==> src/rtl/fdd_port_ctrl.sv <==
// Floppy port controller between the CPU bus and the wd1793: CPU hold with timeout,
// N-drive/side select, per-drive image-ready flags, motor retrigger timer and status readback.
module fdd_port_ctrl #(
  parameter int unsigned DRIVES       = 2,
  parameter int unsigned HOLD_TIMEOUT = 200000,
  parameter int unsigned ARM_TICKS    = 2,
  parameter int unsigned MOTOR_TICKS  = 4000000,
  parameter bit          MOTOR_GATE   = 1'b0,
  localparam int unsigned DSEL_W      = (DRIVES > 1) ? $clog2(DRIVES) : 1
) (
  input  logic              clk_sys,
  input  logic              reset,
  input  logic              ce,
  input  logic              io_sel,
  input  logic              io_wr,
  input  logic [1:0]        addr,
  input  logic [7:0]        din,
  output logic [7:0]        dout,
  input  logic              fdc_drq,
  input  logic              fdc_busy,
  input  logic              fdc_intrq,
  input  logic [DRIVES-1:0] img_mounted,
  output logic              cpu_hold,
  output logic [DSEL_W-1:0] drive_sel,
  output logic              side,
  output logic              ready,
  output logic              motor_on,
  output logic [DRIVES-1:0] ready_mask
);

  localparam int unsigned ARM_W = (ARM_TICKS > 0) ? $clog2(ARM_TICKS + 1) : 1;
  localparam int unsigned TO_W  = (HOLD_TIMEOUT > 0) ? $clog2(HOLD_TIMEOUT + 1) : 1;
  localparam int unsigned MOT_W = (MOTOR_TICKS > 0) ? $clog2(MOTOR_TICKS + 1) : 1;

  localparam logic [ARM_W-1:0] ARM_LOAD = ARM_W'(ARM_TICKS);
  localparam logic [TO_W-1:0]  TO_LAST  = TO_W'(HOLD_TIMEOUT - 1);
  localparam logic [MOT_W-1:0] MOT_LOAD = MOT_W'(MOTOR_TICKS);

  localparam logic [1:0] ST_IDLE = 2'd0;
  localparam logic [1:0] ST_ARM  = 2'd1;
  localparam logic [1:0] ST_HOLD = 2'd2;

  logic [1:0]        state_q, state_d;
  logic              cpu_hold_q, cpu_hold_d;
  logic [ARM_W-1:0]  arm_cnt_q, arm_cnt_d;
  logic [TO_W-1:0]   to_cnt_q, to_cnt_d;
  logic              timeout_flag_q, timeout_flag_d;
  logic              side_q, side_d;
  logic [DSEL_W-1:0] drive_sel_q, drive_sel_d;
  logic [MOT_W-1:0]  motor_cnt_q, motor_cnt_d;
  logic              wr_prev_q;
  logic [DRIVES-1:0] mnt_prev_q;
  logic [DRIVES-1:0] ready_mask_q, ready_mask_d;

  logic wr_lvl, wr_ev, wr0, wr1, wr2, wr3, rd0, timeout_hit;

  assign wr_lvl = io_sel & io_wr;
  assign wr_ev  = wr_lvl & ~wr_prev_q;
  assign wr0    = wr_ev & (addr == 2'd0);
  assign wr1    = wr_ev & (addr == 2'd1);
  assign wr2    = wr_ev & (addr == 2'd2);
  assign wr3    = wr_ev & (addr == 2'd3);
  assign rd0    = io_sel & ~io_wr & (addr == 2'd0);

  assign timeout_hit = ce && (HOLD_TIMEOUT != 0) && (to_cnt_q == TO_LAST);

  // A re-arm write outranks every release; a normal release outranks the timeout.
  always_comb begin
    state_d        = state_q;
    arm_cnt_d      = arm_cnt_q;
    to_cnt_d       = to_cnt_q;
    timeout_flag_d = timeout_flag_q & ~rd0;
    if (wr0) begin
      state_d   = (ARM_TICKS == 0) ? ST_HOLD : ST_ARM;
      arm_cnt_d = ARM_LOAD;
      to_cnt_d  = '0;
    end else begin
      case (state_q)
        ST_ARM: begin
          if (fdc_drq || fdc_intrq) begin
            state_d = ST_IDLE;
          end else if (timeout_hit) begin
            state_d        = ST_IDLE;
            timeout_flag_d = 1'b1;
          end else if (ce) begin
            to_cnt_d  = to_cnt_q + TO_W'(1);
            arm_cnt_d = arm_cnt_q - ARM_W'(1);
            if (arm_cnt_q <= ARM_W'(1)) state_d = ST_HOLD;
          end
        end
        ST_HOLD: begin
          if (fdc_drq || !fdc_busy || fdc_intrq) begin
            state_d = ST_IDLE;
          end else if (timeout_hit) begin
            state_d        = ST_IDLE;
            timeout_flag_d = 1'b1;
          end else if (ce) begin
            to_cnt_d = to_cnt_q + TO_W'(1);
          end
        end
        ST_IDLE: state_d = ST_IDLE;
        default: state_d = ST_IDLE;
      endcase
    end
    cpu_hold_d = (state_d != ST_IDLE);
  end

  always_comb begin
    side_d      = wr2 ? din[0] : side_q;
    drive_sel_d = drive_sel_q;
    if (wr3 && (32'(din) < DRIVES)) drive_sel_d = din[DSEL_W-1:0];
    motor_cnt_d = motor_cnt_q;
    if (wr0 || wr1 || wr3 || fdc_busy) motor_cnt_d = MOT_LOAD;
    else if (ce && (motor_cnt_q != '0)) motor_cnt_d = motor_cnt_q - MOT_W'(1);
    ready_mask_d = ready_mask_q | (img_mounted & ~mnt_prev_q);
  end

  always_ff @(posedge clk_sys) begin
    if (reset) begin
      state_q        <= ST_IDLE;
      cpu_hold_q     <= 1'b0;
      arm_cnt_q      <= '0;
      to_cnt_q       <= '0;
      timeout_flag_q <= 1'b0;
      side_q         <= 1'b0;
      drive_sel_q    <= '0;
      motor_cnt_q    <= '0;
      wr_prev_q      <= 1'b0;
      mnt_prev_q     <= '0;
    end else begin
      state_q        <= state_d;
      cpu_hold_q     <= cpu_hold_d;
      arm_cnt_q      <= arm_cnt_d;
      to_cnt_q       <= to_cnt_d;
      timeout_flag_q <= timeout_flag_d;
      side_q         <= side_d;
      drive_sel_q    <= drive_sel_d;
      motor_cnt_q    <= motor_cnt_d;
      wr_prev_q      <= wr_lvl;
      mnt_prev_q     <= img_mounted;
    end
  end

  // Mounted images survive reset.
  always_ff @(posedge clk_sys) begin
    ready_mask_q <= ready_mask_d;
  end

  assign cpu_hold   = cpu_hold_q;
  assign drive_sel  = drive_sel_q;
  assign side       = side_q;
  assign motor_on   = (motor_cnt_q != '0);
  assign ready_mask = ready_mask_q;
  assign ready      = ready_mask_q[drive_sel_q] & (MOTOR_GATE ? motor_on : 1'b1);

  always_comb begin
    case (addr)
      2'd0:    dout = {fdc_busy, fdc_drq, fdc_intrq, ready, motor_on,
                       timeout_flag_q, cpu_hold_q, side_q};
      2'd1:    dout = 8'(ready_mask_q);
      2'd2:    dout = {7'b0, side_q};
      default: dout = 8'(drive_sel_q);
    endcase
  end

endmodule

==> config.mk <==
export PLATFORM = asap7
export DESIGN_NAME = fdd_port_ctrl
export DESIGN_NICKNAME = d
export VERILOG_FILES = /design/src/rtl/fdd_port_ctrl.sv
export SDC_FILE = /design/constraint.sdc
export NUM_CORES = 1
export LEC_CHECK = 0
export BUFFER_PORTS_ARGS = -buffer_cell BUFx4_ASAP7_75t_R
export CAP_MARGIN = 10
export CORE_MARGIN = 1.5
export CORE_UTILIZATION = 55
export CORNER = BC
export CTS_BUF_LIST = BUFx8_ASAP7_75t_R
export CTS_CLUSTER_SIZE = 25
export DETAILED_ROUTE_END_ITERATION = 10
export PLACE_DENSITY = 0.77
export SLEW_MARGIN = 40
export SYNTH_ARGS = -nofsm -noshare
export SYNTH_HDL_FRONTEND = slang
export SYNTH_SLANG_ARGS = --single-unit
==> constraint.sdc <==
# times in ps, capacitances in fF
create_clock -name clk_sys -period 240 [get_ports clk_sys]
set_clock_uncertainty 5 [all_clocks]
set_input_delay 48 -clock clk_sys [delete_from_list [all_inputs] [get_ports clk_sys]]
set_output_delay 48 -clock clk_sys [all_outputs]
set_load 2 [all_outputs]
==> asap7_excerpts/config.mk <==
# Excerpt of asap7/config.mk
# A value set with ?= is a default, which the design's own settings replace.
export DONT_USE_CELLS          = *x1p*_ASAP7* *xp*_ASAP7*
export DONT_USE_CELLS          += SDF* ICG*
export IO_PLACER_H             ?= M4
export IO_PLACER_V             ?= M5
export MIN_ROUTING_LAYER       ?= M2
export MIN_CLK_ROUTING_LAYER   ?= M4
export MAX_ROUTING_LAYER       ?= M7
==> asap7_excerpts/tech.lef <==
# Excerpt of asap7/lef/asap7_tech_1x_201209.lef
LAYER M2
  TYPE ROUTING ;
  DIRECTION HORIZONTAL ;
  WIDTH 0.018 ;
  PITCH 0.045 0.036 ;
END M2
LAYER M3
  TYPE ROUTING ;
  DIRECTION VERTICAL ;
  PITCH 0.036 ;
  WIDTH 0.018 ;
END M3
LAYER M4
  TYPE ROUTING ;
  DIRECTION HORIZONTAL ;
  PITCH 0.048 ;
  WIDTH 0.024 ;
END M4
LAYER M5
  TYPE ROUTING ;
  DIRECTION VERTICAL ;
  PITCH 0.048 ;
  WIDTH 0.024 ;
END M5
LAYER M6
  TYPE ROUTING ;
  DIRECTION HORIZONTAL ;
  PITCH 0.064 ;
  WIDTH 0.032 ;
END M6
LAYER M7
  TYPE ROUTING ;
  DIRECTION VERTICAL ;
  PITCH 0.064 ;
  WIDTH 0.032 ;
  TYPE ROUTING ;
  DIRECTION VERTICAL ;
END M7
# Excerpt of asap7/lef/asap7sc7p5t_28_R_1x_220121a.lef
SITE asap7sc7p5t
  CLASS CORE ;
  SIZE 0.054 BY 0.270 ;
END asap7sc7p5t
==> asap7_excerpts/setRC.tcl <==
# Excerpt of asap7/setRC.tcl
# Resistance in kohm and capacitance in fF, per um of wire. Final timing uses extracted values instead.
set_layer_rc -layer M2 -resistance 4.62311E-02 -capacitance 1.84542E-01
set_layer_rc -layer M3 -resistance 3.63251E-02 -capacitance 1.53955E-01
set_layer_rc -layer M4 -resistance 2.03083E-02 -capacitance 1.89434E-01
set_layer_rc -layer M5 -resistance 1.93005E-02 -capacitance 1.71593E-01
set_layer_rc -layer M6 -resistance 1.18619E-02 -capacitance 1.76146E-01
set_layer_rc -layer M7 -resistance 1.25311E-02 -capacitance 1.47030E-01
set_wire_rc -signal -resistance 3.23151E-02 -capacitance 1.73323E-01
set_wire_rc -clock -resistance 5.13971E-02 -capacitance 1.44549E-01
==> asap7_excerpts/cells.lib <==
/* Parts of the Liberty data used for synthesis and timing (excerpt, values as in the source). It
   holds, for a selection of cell families, the type with the most instances after synthesis (run
   1). It also covers part of the worst setup path after layout (run 1). Some of that path's arcs
   have their delay table, in full. All files have the units and conditions of the first. Everything
   else is left out. */
/* asap7/lib/NLDM/asap7sc7p5t_INVBUF_RVT_FF_nldm_220122.lib.gz */
library (asap7sc7p5t_INVBUF_RVT_FF_nldm_211120) {
  delay_model : table_lookup;
  capacitive_load_unit (1,ff);
  leakage_power_unit : "1pW";
  time_unit : "1ps";
  voltage_unit : "1V";
  input_threshold_pct_fall : 50;
  input_threshold_pct_rise : 50;
  nom_temperature : 0;
  nom_voltage : 0.77;
  output_threshold_pct_fall : 50;
  output_threshold_pct_rise : 50;
  slew_lower_threshold_pct_fall : 10;
  slew_lower_threshold_pct_rise : 10;
  slew_upper_threshold_pct_fall : 90;
  slew_upper_threshold_pct_rise : 90;
  operating_conditions (PVT_0P77V_0C) {
    process : 1;
    temperature : 0;
    voltage : 0.77;
  }
  lu_table_template (delay_template_7x7_x1) {
    variable_1 : input_net_transition;
    variable_2 : total_output_net_capacitance;
  }
  cell (BUFx4f_ASAP7_75t_R) {
    area : 0.11664;
    pin (Y) {
      direction : output;
      function : "A";
      timing () {
        related_pin : "A";
        timing_sense : positive_unate;
        timing_type : combinational;
        cell_fall (delay_template_7x7_x1) {
          index_1 ("5, 10, 20, 40, 80, 160, 320");
          index_2 ("2.88, 5.76, 11.52, 23.04, 46.08, 92.16, 184.32");
          values ( \
            "12.8191, 15.0062, 18.7808, 25.7411, 39.3084, 66.2967, 120.204", \
            "14.5053, 16.6978, 20.4654, 27.4395, 41.0018, 67.9863, 121.897", \
            "17.5658, 19.7144, 23.497, 30.4303, 44.0261, 70.997, 124.906", \
            "22.1217, 24.4244, 28.3201, 35.3996, 48.9658, 75.9369, 129.852", \
            "28.497, 30.9928, 35.071, 42.2038, 55.8164, 82.6524, 136.587", \
            "37.385, 40.1285, 44.4614, 51.7337, 65.3104, 92.2917, 146.166", \
            "50.1911, 53.2921, 58.1079, 65.806, 79.5884, 106.472, 160.174" \
          );
        }
      }
    }
    pin (A) {
      direction : input;
      capacitance : 1.08995;
      rise_capacitance : 1.08995;
      fall_capacitance : 1.08939;
    }
  }
  cell (INVx1_ASAP7_75t_R) {
    area : 0.04374;
    leakage_power () {
      value : 32.6162;
    }
    pin (Y) {
      direction : output;
      function : "!A";
    }
    pin (A) {
      direction : input;
      capacitance : 0.683716;
      rise_capacitance : 0.683678;
      fall_capacitance : 0.683716;
    }
  }
}
/* asap7/lib/NLDM/asap7sc7p5t_SIMPLE_RVT_FF_nldm_211120.lib.gz */
library (asap7sc7p5t_SIMPLE_RVT_FF_nldm_250407) {
  lu_table_template (delay_template_7x7) {
    variable_1 : input_net_transition;
    variable_2 : total_output_net_capacitance;
  }
  cell (AND2x2_ASAP7_75t_R) {
    area : 0.08748;
    cell_leakage_power : 91.3895;
    leakage_power () {
      value : 91.3895;
    }
    pin (Y) {
      direction : output;
      function : "(A * B)";
      timing () {
        related_pin : "A";
        timing_sense : positive_unate;
        timing_type : combinational;
        cell_rise (delay_template_7x7) {
          index_1 ("5, 10, 20, 40, 80, 160, 320");
          index_2 ("1.44, 2.88, 5.76, 11.52, 23.04, 46.08, 92.16");
          values ( \
            "14.6598, 17.17, 21.5001, 29.4075, 44.7369, 75.1888, 135.979", \
            "15.6383, 18.1461, 22.4705, 30.3905, 45.7243, 76.1816, 136.974", \
            "17.3846, 19.9057, 24.2429, 32.1739, 47.51, 77.9639, 138.773", \
            "19.8962, 22.4671, 26.8813, 34.9042, 50.2666, 80.7151, 141.524", \
            "23.2849, 25.939, 30.4172, 38.4643, 53.8928, 84.4278, 145.21", \
            "27.1954, 30.0272, 34.6335, 42.7842, 58.2199, 88.7112, 149.591", \
            "30.6448, 33.8535, 38.8418, 47.1981, 62.8445, 93.355, 154.276" \
          );
        }
      }
    }
    pin (A) {
      direction : input;
      capacitance : 0.565527;
      rise_capacitance : 0.565527;
      fall_capacitance : 0.554236;
    }
    pin (B) {
      direction : input;
      capacitance : 0.577011;
      rise_capacitance : 0.576139;
      fall_capacitance : 0.577011;
    }
  }
}
/* asap7/lib/NLDM/asap7sc7p5t_SEQ_RVT_FF_nldm_220123.lib */
library (asap7sc7p5t_SEQ_RVT_FF_nldm_220123) {
  lu_table_template (delay_template_7x7) {
    variable_1 : input_net_transition;
    variable_2 : total_output_net_capacitance;
  }
  cell (DFFHQNx1_ASAP7_75t_R) {
    area : 0.2916;
    leakage_power () {
      value : 150.698;
    }
    pin (QN) {
      direction : output;
      function : "IQN";
      timing () {
        related_pin : "CLK";
        timing_sense : non_unate;
        timing_type : rising_edge;
        cell_rise (delay_template_7x7) {
          index_1 ("5, 10, 20, 40, 80, 160, 320");
          index_2 ("0.72, 1.44, 2.88, 5.76, 11.52, 23.04, 46.08");
          values ( \
            "33.7549, 37.0862, 42.5329, 51.6495, 67.6078, 98.0141, 158.312", \
            "35.3278, 38.6193, 44.0722, 53.2093, 69.1807, 99.5755, 159.863", \
            "37.8917, 41.225, 46.6707, 55.7888, 71.7458, 102.15, 162.447", \
            "41.5975, 44.9369, 50.3807, 59.4977, 75.4545, 105.863, 166.15", \
            "46.4214, 49.7606, 55.2055, 64.3239, 80.2705, 110.691, 170.977", \
            "52.6827, 56.0193, 61.4665, 70.5944, 86.5556, 116.977, 177.287", \
            "60.1412, 63.481, 68.9239, 78.0464, 94.0076, 124.42, 184.711" \
          );
        }
      }
    }
    pin (CLK) {
      direction : input;
      capacitance : 0.52201;
      rise_capacitance : 0.517449;
      fall_capacitance : 0.52201;
    }
    pin (D) {
      direction : input;
      capacitance : 0.62135;
      rise_capacitance : 0.62135;
      fall_capacitance : 0.619256;
    }
    ff (IQN,IQNN) {
      clocked_on : "CLK";
      next_state : "!D";
    }
  }
}
# Use of the excerpt's cells after synthesis (run 1)

Cells by type:

| library cell     | count | area (µm²) |
|---|---|---|
| DFFHQNx1         | 53    | 15.455 |
| INVx1            | 35    | 1.531 |
| AND2x2           | 24    | 2.100 |
| other types (24) | 178   | 18.998 |
| total            | 290   | 38.083 |

# Slew, load and delay along the final worst setup path (run 1)

Extracted parasitics: loads include the wires, and delays are computed at the effective capacitance, not at the whole load.

Kind: reg-to-output
Clock arrival at the launching flip-flop: 36.7 ps

Arcs:

| library cell | timing arc | transitions | input wire delay (ps) | slew at the input (ps) | fanout | load (fF) | arc delay (ps) | arrival at the output (ps) |
|---|---|---|---|---|---|---|---|---|
| DFFHQNx1     | CLK->QN    | rise->rise  | 0.0                   | 13.6                   | 4      | 3.22      | 45.9           | 82.6 |
| AND4x1       | B->Y       | rise->rise  | 0.3                   | 28.3                   | 2      | 1.55      | 27.7           | 110.7 |
| AND4x1       | C->Y       | rise->rise  | 0.1                   | 15.7                   | 2      | 1.64      | 26.3           | 137.2 |
| AND2x2       | A->Y       | rise->rise  | 0.2                   | 16.2                   | 2      | 1.91      | 17.5           | 154.8 |
| OR3x1        | A->Y       | rise->rise  | 0.2                   | 10.0                   | 1      | 0.71      | 11.3           | 166.3 |
| INVx1        | A->Y       | rise->fall  | 0.0                   | 7.0                    | 1      | 1.11      | 6.2            | 172.5 |
| BUFx4f       | A->Y       | fall->fall  | 0.0                   | 7.6                    | 1      | 2.18      | 13.1           | 185.7 |

Arrival: 185.9 ps
Data required time: 187.0 ps
Setup slack: 1.1 ps

==> results of run 1 <==
==> registers in the layout, indices dropped and copies added (netlist names) <==
name	count
wr_prev_q	1
motor_cnt_q	22
side	1
ready_mask	2
mnt_prev_q	2
state_q	2
cpu_hold	1
arm_cnt_q	2
timeout_flag_q	1
to_cnt_q	18
drive_sel	1
==> per-layer routing <==
| metal | vias to the layer above | part of all wire [%] |
|---|---|---|
| M4 | 8 | 8.9 |
| M2 | 1431 | 46 |
| M3 | 122 | 43 |
| M6 | 0 | 0 |
| M7 | - | 0 |
| M5 | 0 | 1.5 |
| M1 | 1116 | - |
==> stage by stage <==
step	hold WS [ps]	cells	power [mW]	utilization, %	setup TNS, ps
floorplan	31.40	290	0.4560	-	0
global placement	31.71	388	0.4813	65.42	0
detailed placement	32.58	388	0.4825	65.42	0
CTS	20.89	407	0.7102	68.89	0
global route	19.80	407	0.7261	68.98	-3.555
finish	21.02	407	0.7090	68.98	0
==> final cells by class <==
| type | count | area [um^2] |
|---|---|---|
| inverter | 35 | 1.531 |
| timing repair buffer | 56 | 5.468 |
| sequential | 53 | 15.45 |
| fill | 376 | 20.76 |
| tap | 60 | 1.750 |
| clock buffer | 6 | 1.050 |
| clock inverter | 2 | 0.1166 |
| multi-input combinational | 195 | 20.79 |
==> how the worst max path moves through the flow <==
stage,from,end,slack [ps],cells after the start
2_1_floorplan,to_cnt_q[9],to_cnt_q[17],17,6
3_3_place_gp,fdc_busy,to_cnt_q[8],16,8
3_5_place_dp,motor_cnt_q[10],motor_cnt_q[13],12,7
4_1_cts,motor_cnt_q[9],dout[3],2,6
5_1_grt,motor_cnt_q[9],dout[3],-4,6
6_report,motor_cnt_q[9],dout[3],1,6
==> Yosys cell counts, drive strengths merged, types with 3 or more instances <==
| cell type | number | share of area (%) |
|---|---|---|
| INV | 35 | 4.0 |
| NAND2 | 14 | 3.2 |
| OA211 | 11 | 3.4 |
| XOR2 | 4 | 1.7 |
| XNOR2 | 12 | 5.1 |
| AOI21 | 13 | 4.0 |
| BUF | 7 | 1.4 |
| OR3 | 10 | 2.3 |
| OAI21 | 7 | 2.1 |
| AO21 | 11 | 2.5 |
| AND2 | 24 | 5.5 |
| AND4 | 14 | 3.8 |
| AND3 | 23 | 5.3 |
| NOR2 | 11 | 2.5 |
| OR2 | 5 | 1.1 |
| OR5 | 3 | 0.92 |
| AND5 | 4 | 1.7 |
| OA21 | 12 | 3.2 |
| OR4 | 12 | 3.2 |
| DFFHQN | 53 | 41 |
==> where the power goes <==
part / switching [mW] / internal [mW]
combinational: 0.0591 / 0.0706
clock: 0.109 / 0.117
sequential: 0.00842 / 0.345
total: 0.176 / 0.533
==> critical path, cell delays in order (launching register included) <==
cell and delay, ps:
DFFHQNx1 46, AND4x1 28, AND4x1 26, AND2x2 17, OR3x1 11, INVx1 6, BUFx4f 13
==> cell families (layout without fill, tap and decap cells) <==
group / Yosys count / after routing / synth area share [%]
AND/OR/NAND/NOR: 122 / 122 / 30.44
AO/OA/AOI/OAI: 57 / 57 / 16.77
XOR/XNOR: 16 / 16 / 6.776
buffers and inverters: 42 / 99 / 5.436
flip-flops: 53 / 53 / 40.58
==> timing repair <==
item,in CTS,in global routing
endpoints found under the hold margin,0,0
pin swaps,3,2
endpoints found under the setup margin,2,2
resized for setup,2,1
setup buffers,12,0
==> reports/qor.csv, run 1 <==
stage,metric,value,unit
clocking,cts-htree-levels,2,
clocking,hold_buffers,0,
pwr,vdd_ir_drop_max,4.475,mV
logic_synthesis,ys_ff_latch,53,
global_routing,grt_busiest_layer,M2,
worst_setup_path,crit_required,187,ps
cells_and_area,final_cell_mix,"DFFHQNx1, INVx1, BUFx4",
global_routing,grt_pass1_wl,1.149,mm
global_routing,overflow,0,
routing,first_pass_iters,4,
sta,fin_crit_sh,99.54,%
sta,postLayoutSetupSlackWorst,1.113,ps
sta,post-route-min-period,238.9,ps
routing,viasPerCell,6.577,
sta,slew_headroom,85.25,%
clocking,cts_root_buf,BUFx8,
routing,antenna_left,0,
logic_synthesis,syn_nets,310,
routing,wirelength_m2,308,um
clocking,clock_latency,38,ps
global_routing,grtUsagem3,12.22,%
cells_and_area,final_common_cell,DFFHQNx1,
routing,route.detailed.drc,0,
worst_setup_path,crit_arrival,186,ps
clocking,clock_sinks,53,
worst_setup_path,end_kind,output pin,
logic_synthesis,ys_seq_area_share,40.58,%
routing,drt_wl_total,672,um
logic_synthesis,synth_area,38.08,um^2
die,pin_count,35,
worst_setup_path,r2r-start,motor_cnt_q[9],
global_routing,m4_usage,1.884,%
pwr,total_leakage_power,31.28,nW
logic_synthesis,synth-warning-count,1,
logic_synthesis,ys_types,27,
run_status,status,"complete, no violations",
logic_synthesis,yosys_most_used_dff,DFFHQNx1,
die,die_area,128.2,um^2
placement,routabilityCongestion,0.5213,
placement,hpwlAfterDp,506.8,um
global_routing,grt_pass1_vias,2483,
die,rows,30,
routing,drt_iter0_drc,103,
die,initial_utilization,56.91,%
die,dieHeight,11.32,um
worst_setup_path,r2r_setup_slack,6,ps
sta,drv_slew,0,
clocking,clock_path_buffers,2,
cells_and_area,nets,366,
worst_setup_path,start_kind,flip-flop,
sta,setup_viol,0,
sta,fmax,4186,MHz
logic_synthesis,netlist_instances,290,
die,die_w,11.32,um
clocking,cts_made_buffers,5,
sta,rsz0062_at_grt,yes,
sta,timing_hold_violations_final,0,
cells_and_area,fin_area,46.16,um^2
job,cap_violations,0,
placement,port_buffers,34,
placement,dpl_cell_area,43.78,um^2
clocking,path_clk_slew,15,ps
cells_and_area,diodes,0,
die,core_region_area,66.92,um^2
worst_setup_path,critPathKind,flip-flop to output pin,
clocking,cts_tree,built,
global_routing,grtUsageTotal,6.781,%
sta,worst_pin_slew,47.21,ps
placement,dp_slack,12.18,ps
min_path,hold_start,io_sel,
cells_and_area,area_growth,21.21,%
global_routing,grt_max_degree,19,
min_path,hold_end,wr_prev_q,
routing,wl_m4,60,um
routing,wl_per_cell,1.651,um
worst_setup_path,reg2regPathDepth,8,
pwr,p_per_area,15360,nW/um^2
worst_setup_path,r2r-end,motor_cnt_q[18],
cells_and_area,drive_gt1_share,38.90,%
min_path,hold_class,input pin to flip-flop,
routing,num_vias,2677,
routing,wl_m3,292,um
global_routing,m2_usage,17.48,%
logic_synthesis,ys_async_sr_fraction,0,%
worst_setup_path,cp_max_fo,4,
logic_synthesis,syn_area_per_cell,0.1313,um^2
min_path,hold_path_depth,2,
Power figures use the tool's default switching activity.
==> run 2, diff against run 1 <==
ABC_AREA = 1   (was not set)
CTS_BUF_LIST = BUFx4_ASAP7_75t_R   (was BUFx8_ASAP7_75t_R)
==> run 2 against run 1 <==
Effect of this change: the flow now finishes with violations (setup timing); clock power fell by 19%; combinational power grew 23%; flip-flop and latch count unchanged; wire length grew 15%; via count increased by 19%; first-iteration DRC count fell by 54%; hold slack got worse by 7.0 ps; design area increased by 16%; synthesized area is 22% higher; total power is 2.1% lower.
==> reports/qor.csv, run 2 <==
stage,metric,value,unit
run_status,status,"complete, but fails checks",
run_status,violations,setup timing,
routing,viasPerCell,6.268,
cells_and_area,diodes,0,
logic_synthesis,synth_area_leaders,"DFFHQNx1, AOI21x1, NAND2x1",
clocking,cts-htree-levels,2,
routing,wl_m3,369,um
routing,wirelength_m2,320,um
cells_and_area,seqCellArea,15.51,um^2
sta,postLayoutSetupSlackWorst,-18.01,ps
die,die_w,12.19,um
die,pin_count,35,
routing,antenna_left,0,
global_routing,grt_max_degree,16,
die,initial_utilization,57.09,%
placement,dp_cells,489,
routing,num_vias,3184,
sta,drv_slew,0,
worst_setup_path,r2r-start,motor_cnt_q[9],
clocking,clock_sinks,53,
sta,rsz0062_at_grt,yes,
pwr,vdd_ir_drop_max,4.355,mV
logic_synthesis,synth_top_cell_by_area,DFFHQNx1,
logic_synthesis,syn_area_per_cell,0.1193,um^2
global_routing,grt_pass1_vias,3041,
clocking,path_clk_slew,23,ps
global_routing,grt_pass1_wl,1.309,mm
cells_and_area,reg_top3,"motor_cnt_q x22, to_cnt_q x18",
logic_synthesis,synth-warning-count,1,
logic_synthesis,synth_top_area_share,33.29,%
job,cap_violations,0,
placement,routabilityCongestion,0.5191,
sta,worst_pin_slew,77.34,ps
logic_synthesis,ys_async_sr_fraction,0,%
cells_and_area,drive_gt1_share,25.57,%
cells_and_area,final_common_cell,NAND2x1,
worst_setup_path,r2r-end,motor_cnt_q[17],
worst_setup_path,crit_arrival,205,ps
clocking,clock_latency,45,ps
clocking,hold_buffers,0,
die,rows,33,
sta,fmax,3876,MHz
cells_and_area,final_cell_mix,"NAND2x1, INVx1, DFFHQNx1",
worst_setup_path,end_kind,output pin,
clocking,cts_tree,built,
pwr,total_leakage_power,33.72,nW
clocking,clock_path_buffers,2,
routing,first_pass_iters,2,
cells_and_area,area_growth,15.83,%
routing,route.detailed.drc,0,
logic_synthesis,yosys_most_used_dff,DFFHQNx1,
routing,drt_wl_total,772,um
logic_synthesis,synthTopCellsByCount,"NAND2x1, INVx1, DFFHQNx1, NOR2x1, AOI21x1",
logic_synthesis,netlist_instances,389,
placement,port_buffers,34,
routing,drt_iter0_drc,47,
global_routing,overflow,0,
logic_synthesis,ys_ff_latch,53,
cells_and_area,regMostFlops,motor_cnt_q,
worst_setup_path,crit_required,187,ps
min_path,hold_class,input pin to flip-flop,
placement,dp_slack,7.134,ps
worst_setup_path,reg2regPathDepth,9,
logic_synthesis,ys_types,30,
die,dieHeight,12.19,um
worst_setup_path,r2r_setup_slack,13,ps
sta,slew_headroom,75.83,%
routing,wl_per_cell,1.520,um
logic_synthesis,synth.most_common_cell,NAND2x1,
worst_setup_path,worstSetupEndpoint,dout[3],
cells_and_area,fin_cells,508,
sta,fin_crit_sh,107.5,%
pwr,p_per_area,12910,nW/um^2
worst_setup_path,startpoint,motor_cnt_q[10],
cells_and_area,multi_input_area,27.64,um^2
sta,timing_hold_violations_final,0,
cells_and_area,nFillCells,414,
die,die_area,148.5,um^2
sta,post-route-min-period,258.0,ps
logic_synthesis,synth_area,46.42,um^2
placement,hpwlAfterDp,601.2,um
routing,wl_m4,68,um
die,core_region_area,81.31,um^2
worst_setup_path,start_kind,flip-flop,
worst_setup_path,cp_max_fo,5,
worst_setup_path,critPathKind,flip-flop to output pin,
cells_and_area,largest_reg_flops,22,
sta,setup_viol,2,
clocking,cts_root_buf,BUFx4,
logic_synthesis,ys_seq_area_share,33.29,%
cells_and_area,nets,461,
cells_and_area,post-route-util,66.13,%
clocking,cts_made_buffers,5,
sta,holdWs,13.99,ps
global_routing,grtUsageTotal,6.508,%
logic_synthesis,syn_nets,409,
[run 2: final cells by class]
class,instances,share of cell area [%]
clock inverter,1,0.1627
tap,66,3.579
sequential,53,28.85
inverter,56,4.637
multi-input combinational,270,51.41
clock buffer,7,1.329
timing repair buffer,55,10.03
[run 2: report_power, final]
group	total, mW	switching, mW	leakage (nW)	internal, mW
clock network	0.182	0.109	0.598	0.0728
logic	0.160	0.0884	24.4	0.0720
registers	0.352	0.00934	8.75	0.343
total	0.694	0.207	33.7	0.488
[run 2: what timing repair did]
| item | CTS | global route |
|---|---|---|
| resized for setup | 6 | 2 |
| hold endpoints to repair | 0 | 0 |
| setup buffers | 4 | 7 |
| setup endpoints to repair | 2 | 2 |
| pin swaps | 3 | 2 |
[run 2: critical path, stage by stage (launching register included)]
cell and delay [ps]:
DFFHQNx2 50, AND4x1 30, NAND2x1 11, OR4x1 36
AND2x2 20, BUFx6f 12
[run 2: cells by family (layout without fill, tap and decap cells)]
family,after synthesis,in the layout,share of synthesized area [%]
buffers and inverters,66,119,7.161
AOI/OAI and AO/OA,92,92,21.33
DFF,53,53,33.29
and+or+nand+nor,167,167,34.39
xor gates and xnor gates,11,11,3.832
[run 2: worst min-delay path by stage]
| stage | startpoint | end | slack (ps) | cells past startpoint |
|---|---|---|---|---|
| finish | io_sel | wr_prev_q | 14 | 2 |
| global route | io_sel | wr_prev_q | 12 | 2 |
| CTS | io_sel | wr_prev_q | 13 | 2 |
| detailed placement | mnt_prev_q[0] | ready_mask[0] | 32 | 1 |
| global placement | mnt_prev_q[1] | ready_mask[1] | 32 | 1 |
| floorplan | mnt_prev_q[0] | ready_mask[0] | 31 | 1 |
[run 2: through the flow]
| step | power, mW | TNS (ps) | area (um^2) |
|---|---|---|---|
| after floorplan | 0.4855 | 0 | 46.42 |
| after global placement | 0.5139 | 0 | 51.86 |
| after detailed placement | 0.5150 | 0 | 51.86 |
| after CTS | 0.6882 | -29.04 | 53.11 |
| after global routing | 0.7107 | -44.04 | 53.77 |
| final | 0.6942 | -33.90 | 53.77 |
[run 2: metal layers]
| metal | vias up | part of all wire (%) | global-route usage, % |
|---|---|---|---|
| M7 | - | 0 | 0 |
| M1 | 1348 | - | - |
| M4 | 19 | 8.8 | 3.112 |
| M5 | 0 | 1.7 | 1.396 |
| M2 | 1708 | 41 | 14.71 |
| M3 | 109 | 48 | 12.52 |
| M6 | 0 | 0 | 0 |
==> run 3, diff against run 2 <==
--- a/config.mk
+++ b/config.mk
@@ -9,11 +9,14 @@
 export BUFFER_PORTS_ARGS = -buffer_cell BUFx4_ASAP7_75t_R
 export CAP_MARGIN = 10
+export CELL_PAD_IN_SITES_DETAIL_PLACEMENT = 1
+export CELL_PAD_IN_SITES_GLOBAL_PLACEMENT = 2
 export CORE_MARGIN = 1.5
-export CORE_UTILIZATION = 55
+export CORE_UTILIZATION = 39
 export CORNER = BC
 export CTS_BUF_LIST = BUFx4_ASAP7_75t_R
 export CTS_CLUSTER_SIZE = 25
 export DETAILED_ROUTE_END_ITERATION = 10
-export PLACE_DENSITY = 0.77
+export PLACE_DENSITY_LB_ADDON = 0.1
+export RECOVER_POWER = 100
 export SLEW_MARGIN = 40
 export SYNTH_ARGS = -nofsm -noshare
==> constraint.sdc (replaced) <==
# times in ps, capacitances in fF
create_clock -name clk_sys -period 240 [get_ports clk_sys]
set_clock_uncertainty 5 [all_clocks]
set_input_delay 12 -clock clk_sys [delete_from_list [all_inputs] [get_ports clk_sys]]
set_output_delay 12 -clock clk_sys [all_outputs]
set_load 2 [all_outputs]
==> run 3 against run 2 <==
Effect of this change: the run now ends clean; utilization fell by 19 points; first-iteration DRC count decreased by 66%; cell count up 4.1%; clock power fell by 4%; via count about the same; largest cell class unchanged; largest power group unchanged.
==> reports/qor.csv, run 3 (synthesized netlist as in run 2, its figures left out) <==
stage,metric,value,unit
global_routing,grt_max_degree,16,
cells_and_area,nFillCells,807,
sta,slew_headroom,75.49,%
routing,wl_per_cell,1.677,um
cells_and_area,post-route-util,47.60,%
global_routing,grt_pass1_wl,1.511,mm
sta,fin_crit_sh,96.25,%
worst_setup_path,cp_max_fo,4,
sta,timing_hold_violations_final,0,
placement,routabilityCongestion,0.5115,
cells_and_area,final_cell_mix,"NAND2x1, INVx1, DFFHQNx1",
routing,num_vias,3182,
routing,wl_m3,406,um
cells_and_area,diodes,0,
clocking,cts_root_buf,BUFx4,
worst_setup_path,reg2regPathDepth,9,
sta,fmax,4329,MHz
die,die_area,193.5,um^2
placement,dp_slack,18.25,ps
routing,antenna_left,0,
routing,drt_wl_total,887,um
routing,top_layer,M5,
worst_setup_path,crit_arrival,214,ps
die,rows,39,
min_path,hold_path_depth,5,
clocking,clock_path_buffers,2,
clocking,cts_tree,built,
worst_setup_path,cp.depth,6,
routing,first_pass_iters,4,
worst_setup_path,crit_required,223,ps
routing,drt_iter0_drc,16,
cells_and_area,reg_top3,"motor_cnt_q x22, to_cnt_q x18",
worst_setup_path,worstPathCellList,"BUFx3, AND4x1, NAND2x1, OR4x1, AND2x2, BUFx4",
clocking,cts_made_buffers,5,
worst_setup_path,path_buf_inv,2,
job,cap_violations,0,
placement,hpwlAfterDp,690.8,um
clocking,clock_latency,45,ps
run_status,status,"complete, no violations",
global_routing,overflow,0,
pwr,p_per_area,12600,nW/um^2
sta,worst_pin_slew,78.43,ps
cells_and_area,nets,470,
sta,postLayoutSetupSlackWorst,8.996,ps
cells_and_area,final_common_cell,NAND2x1,
routing,viasPerCell,6.015,
sta,rsz0062_at_grt,no,
worst_setup_path,end_kind,output pin,
cells_and_area,seqCellArea,15.47,um^2
sta,drv_slew,0,
worst_setup_path,cp_top_family,simple AND/OR/NAND/NOR gates,
worst_setup_path,start_kind,flip-flop,
cells_and_area,regMostFlops,motor_cnt_q,
worst_setup_path,critPathKind,flip-flop to output pin,
worst_setup_path,slowest_delay,42,ps
clocking,path_clk_slew,22,ps
placement,port_buffers,34,
min_path,hold_class,input pin to flip-flop,
die,dieHeight,13.91,um
clocking,clock_sinks,53,
cells_and_area,multi_input_area,27.64,um^2
sta,setup_viol,0,
die,die_w,13.91,um
die,pin_count,35,
pwr,total_leakage_power,33.19,nW
routing,wl_m4,58,um
sta,post-route-min-period,231.0,ps
die,initial_utilization,40.62,%
worst_setup_path,cpMaxStageDelayCell,DFFHQNx1,
sta,finalSetupTns,0,ps
cells_and_area,area_growth,17.18,%
routing,route.detailed.drc,0,
routing,wirelength_m2,406,um
pwr,vdd_ir_drop_max,6.269,mV
global_routing,grt_pass1_vias,3208,
global_routing,grtUsageTotal,5.923,%
cells_and_area,drive_gt1_share,26.16,%
cells_and_area,largest_reg_flops,22,
die,core_region_area,114.3,um^2
clocking,cts-htree-levels,2,
run 3: cell count changes in the layout (fill, tap and decap cells not counted):
cell	before	now
BUFx3	21	10
BUFx4	39	40
DFFHQNx2	4	1
DFFHQNx1	49	52
BUFx2	0	20
INVx1	54	55
INVx4	1	0
INVx2	1	2
BUFx6f	2	0
run 3: final timing paths:
check                                     start            end  slack [ps]
worst min register to register    mnt_prev_q[1]  ready_mask[1]          33
worst max register to register      to_cnt_q[0]    to_cnt_q[1]          11
worst min-delay path                     din[0]      drive_sel           2
worst max-delay path            motor_cnt_q[10]        dout[3]           9
run 3: metrics by stage:
stage	hold slack (ps)	power, mW	area (um^2)	cells
2_1_floorplan	7.008	0.4855	46.42	389
3_3_place_gp	26.05	0.5151	51.95	498
3_5_place_dp	26.20	0.5160	51.95	498
4_1_cts	0.02034	0.6908	54.19	526
5_1_grt	0.2884	0.7092	54.40	529
6_report	2.000	0.6853	54.40	529
run 3: power by group:
group	internal [mW]	switching [mW]	total, mW
Clock	0.0640	0.111	0.175
Combinational	0.0702	0.0880	0.158
Sequential	0.342	0.00989	0.352
Total	0.477	0.209	0.685
run 3: worst min-delay path: stages:
cell and delay [ps]:
BUFx2 11, BUFx4 17, INVx1 6, AOI21x1 7
OA21x2 11
run 3: timing repair:
item / CTS / global route
endpoints found under the setup margin: 1 / 1
hold buffers: 17 / 1
cloned: 0 / 0
pin swaps: 2 / 2
setup buffers: 3 / 2
resized for setup: 0 / 1
hold endpoints to repair: 21 / 1
run 3: cell type report:
type,count,area share [%]
multi-input combinational,270,50.82
sequential,53,28.44
tap,78,4.181
inverter,56,4.530
clock inverter,2,0.2412
timing repair buffer,64,10.67
clock buffer,6,1.126
run 3: routing by layer:
layer	up-vias	track usage, %
M1	1367	-
M7	-	0
M6	0	0
M5	0	1.398
M2	1705	13.93
M4	15	2.602
M3	95	11.06
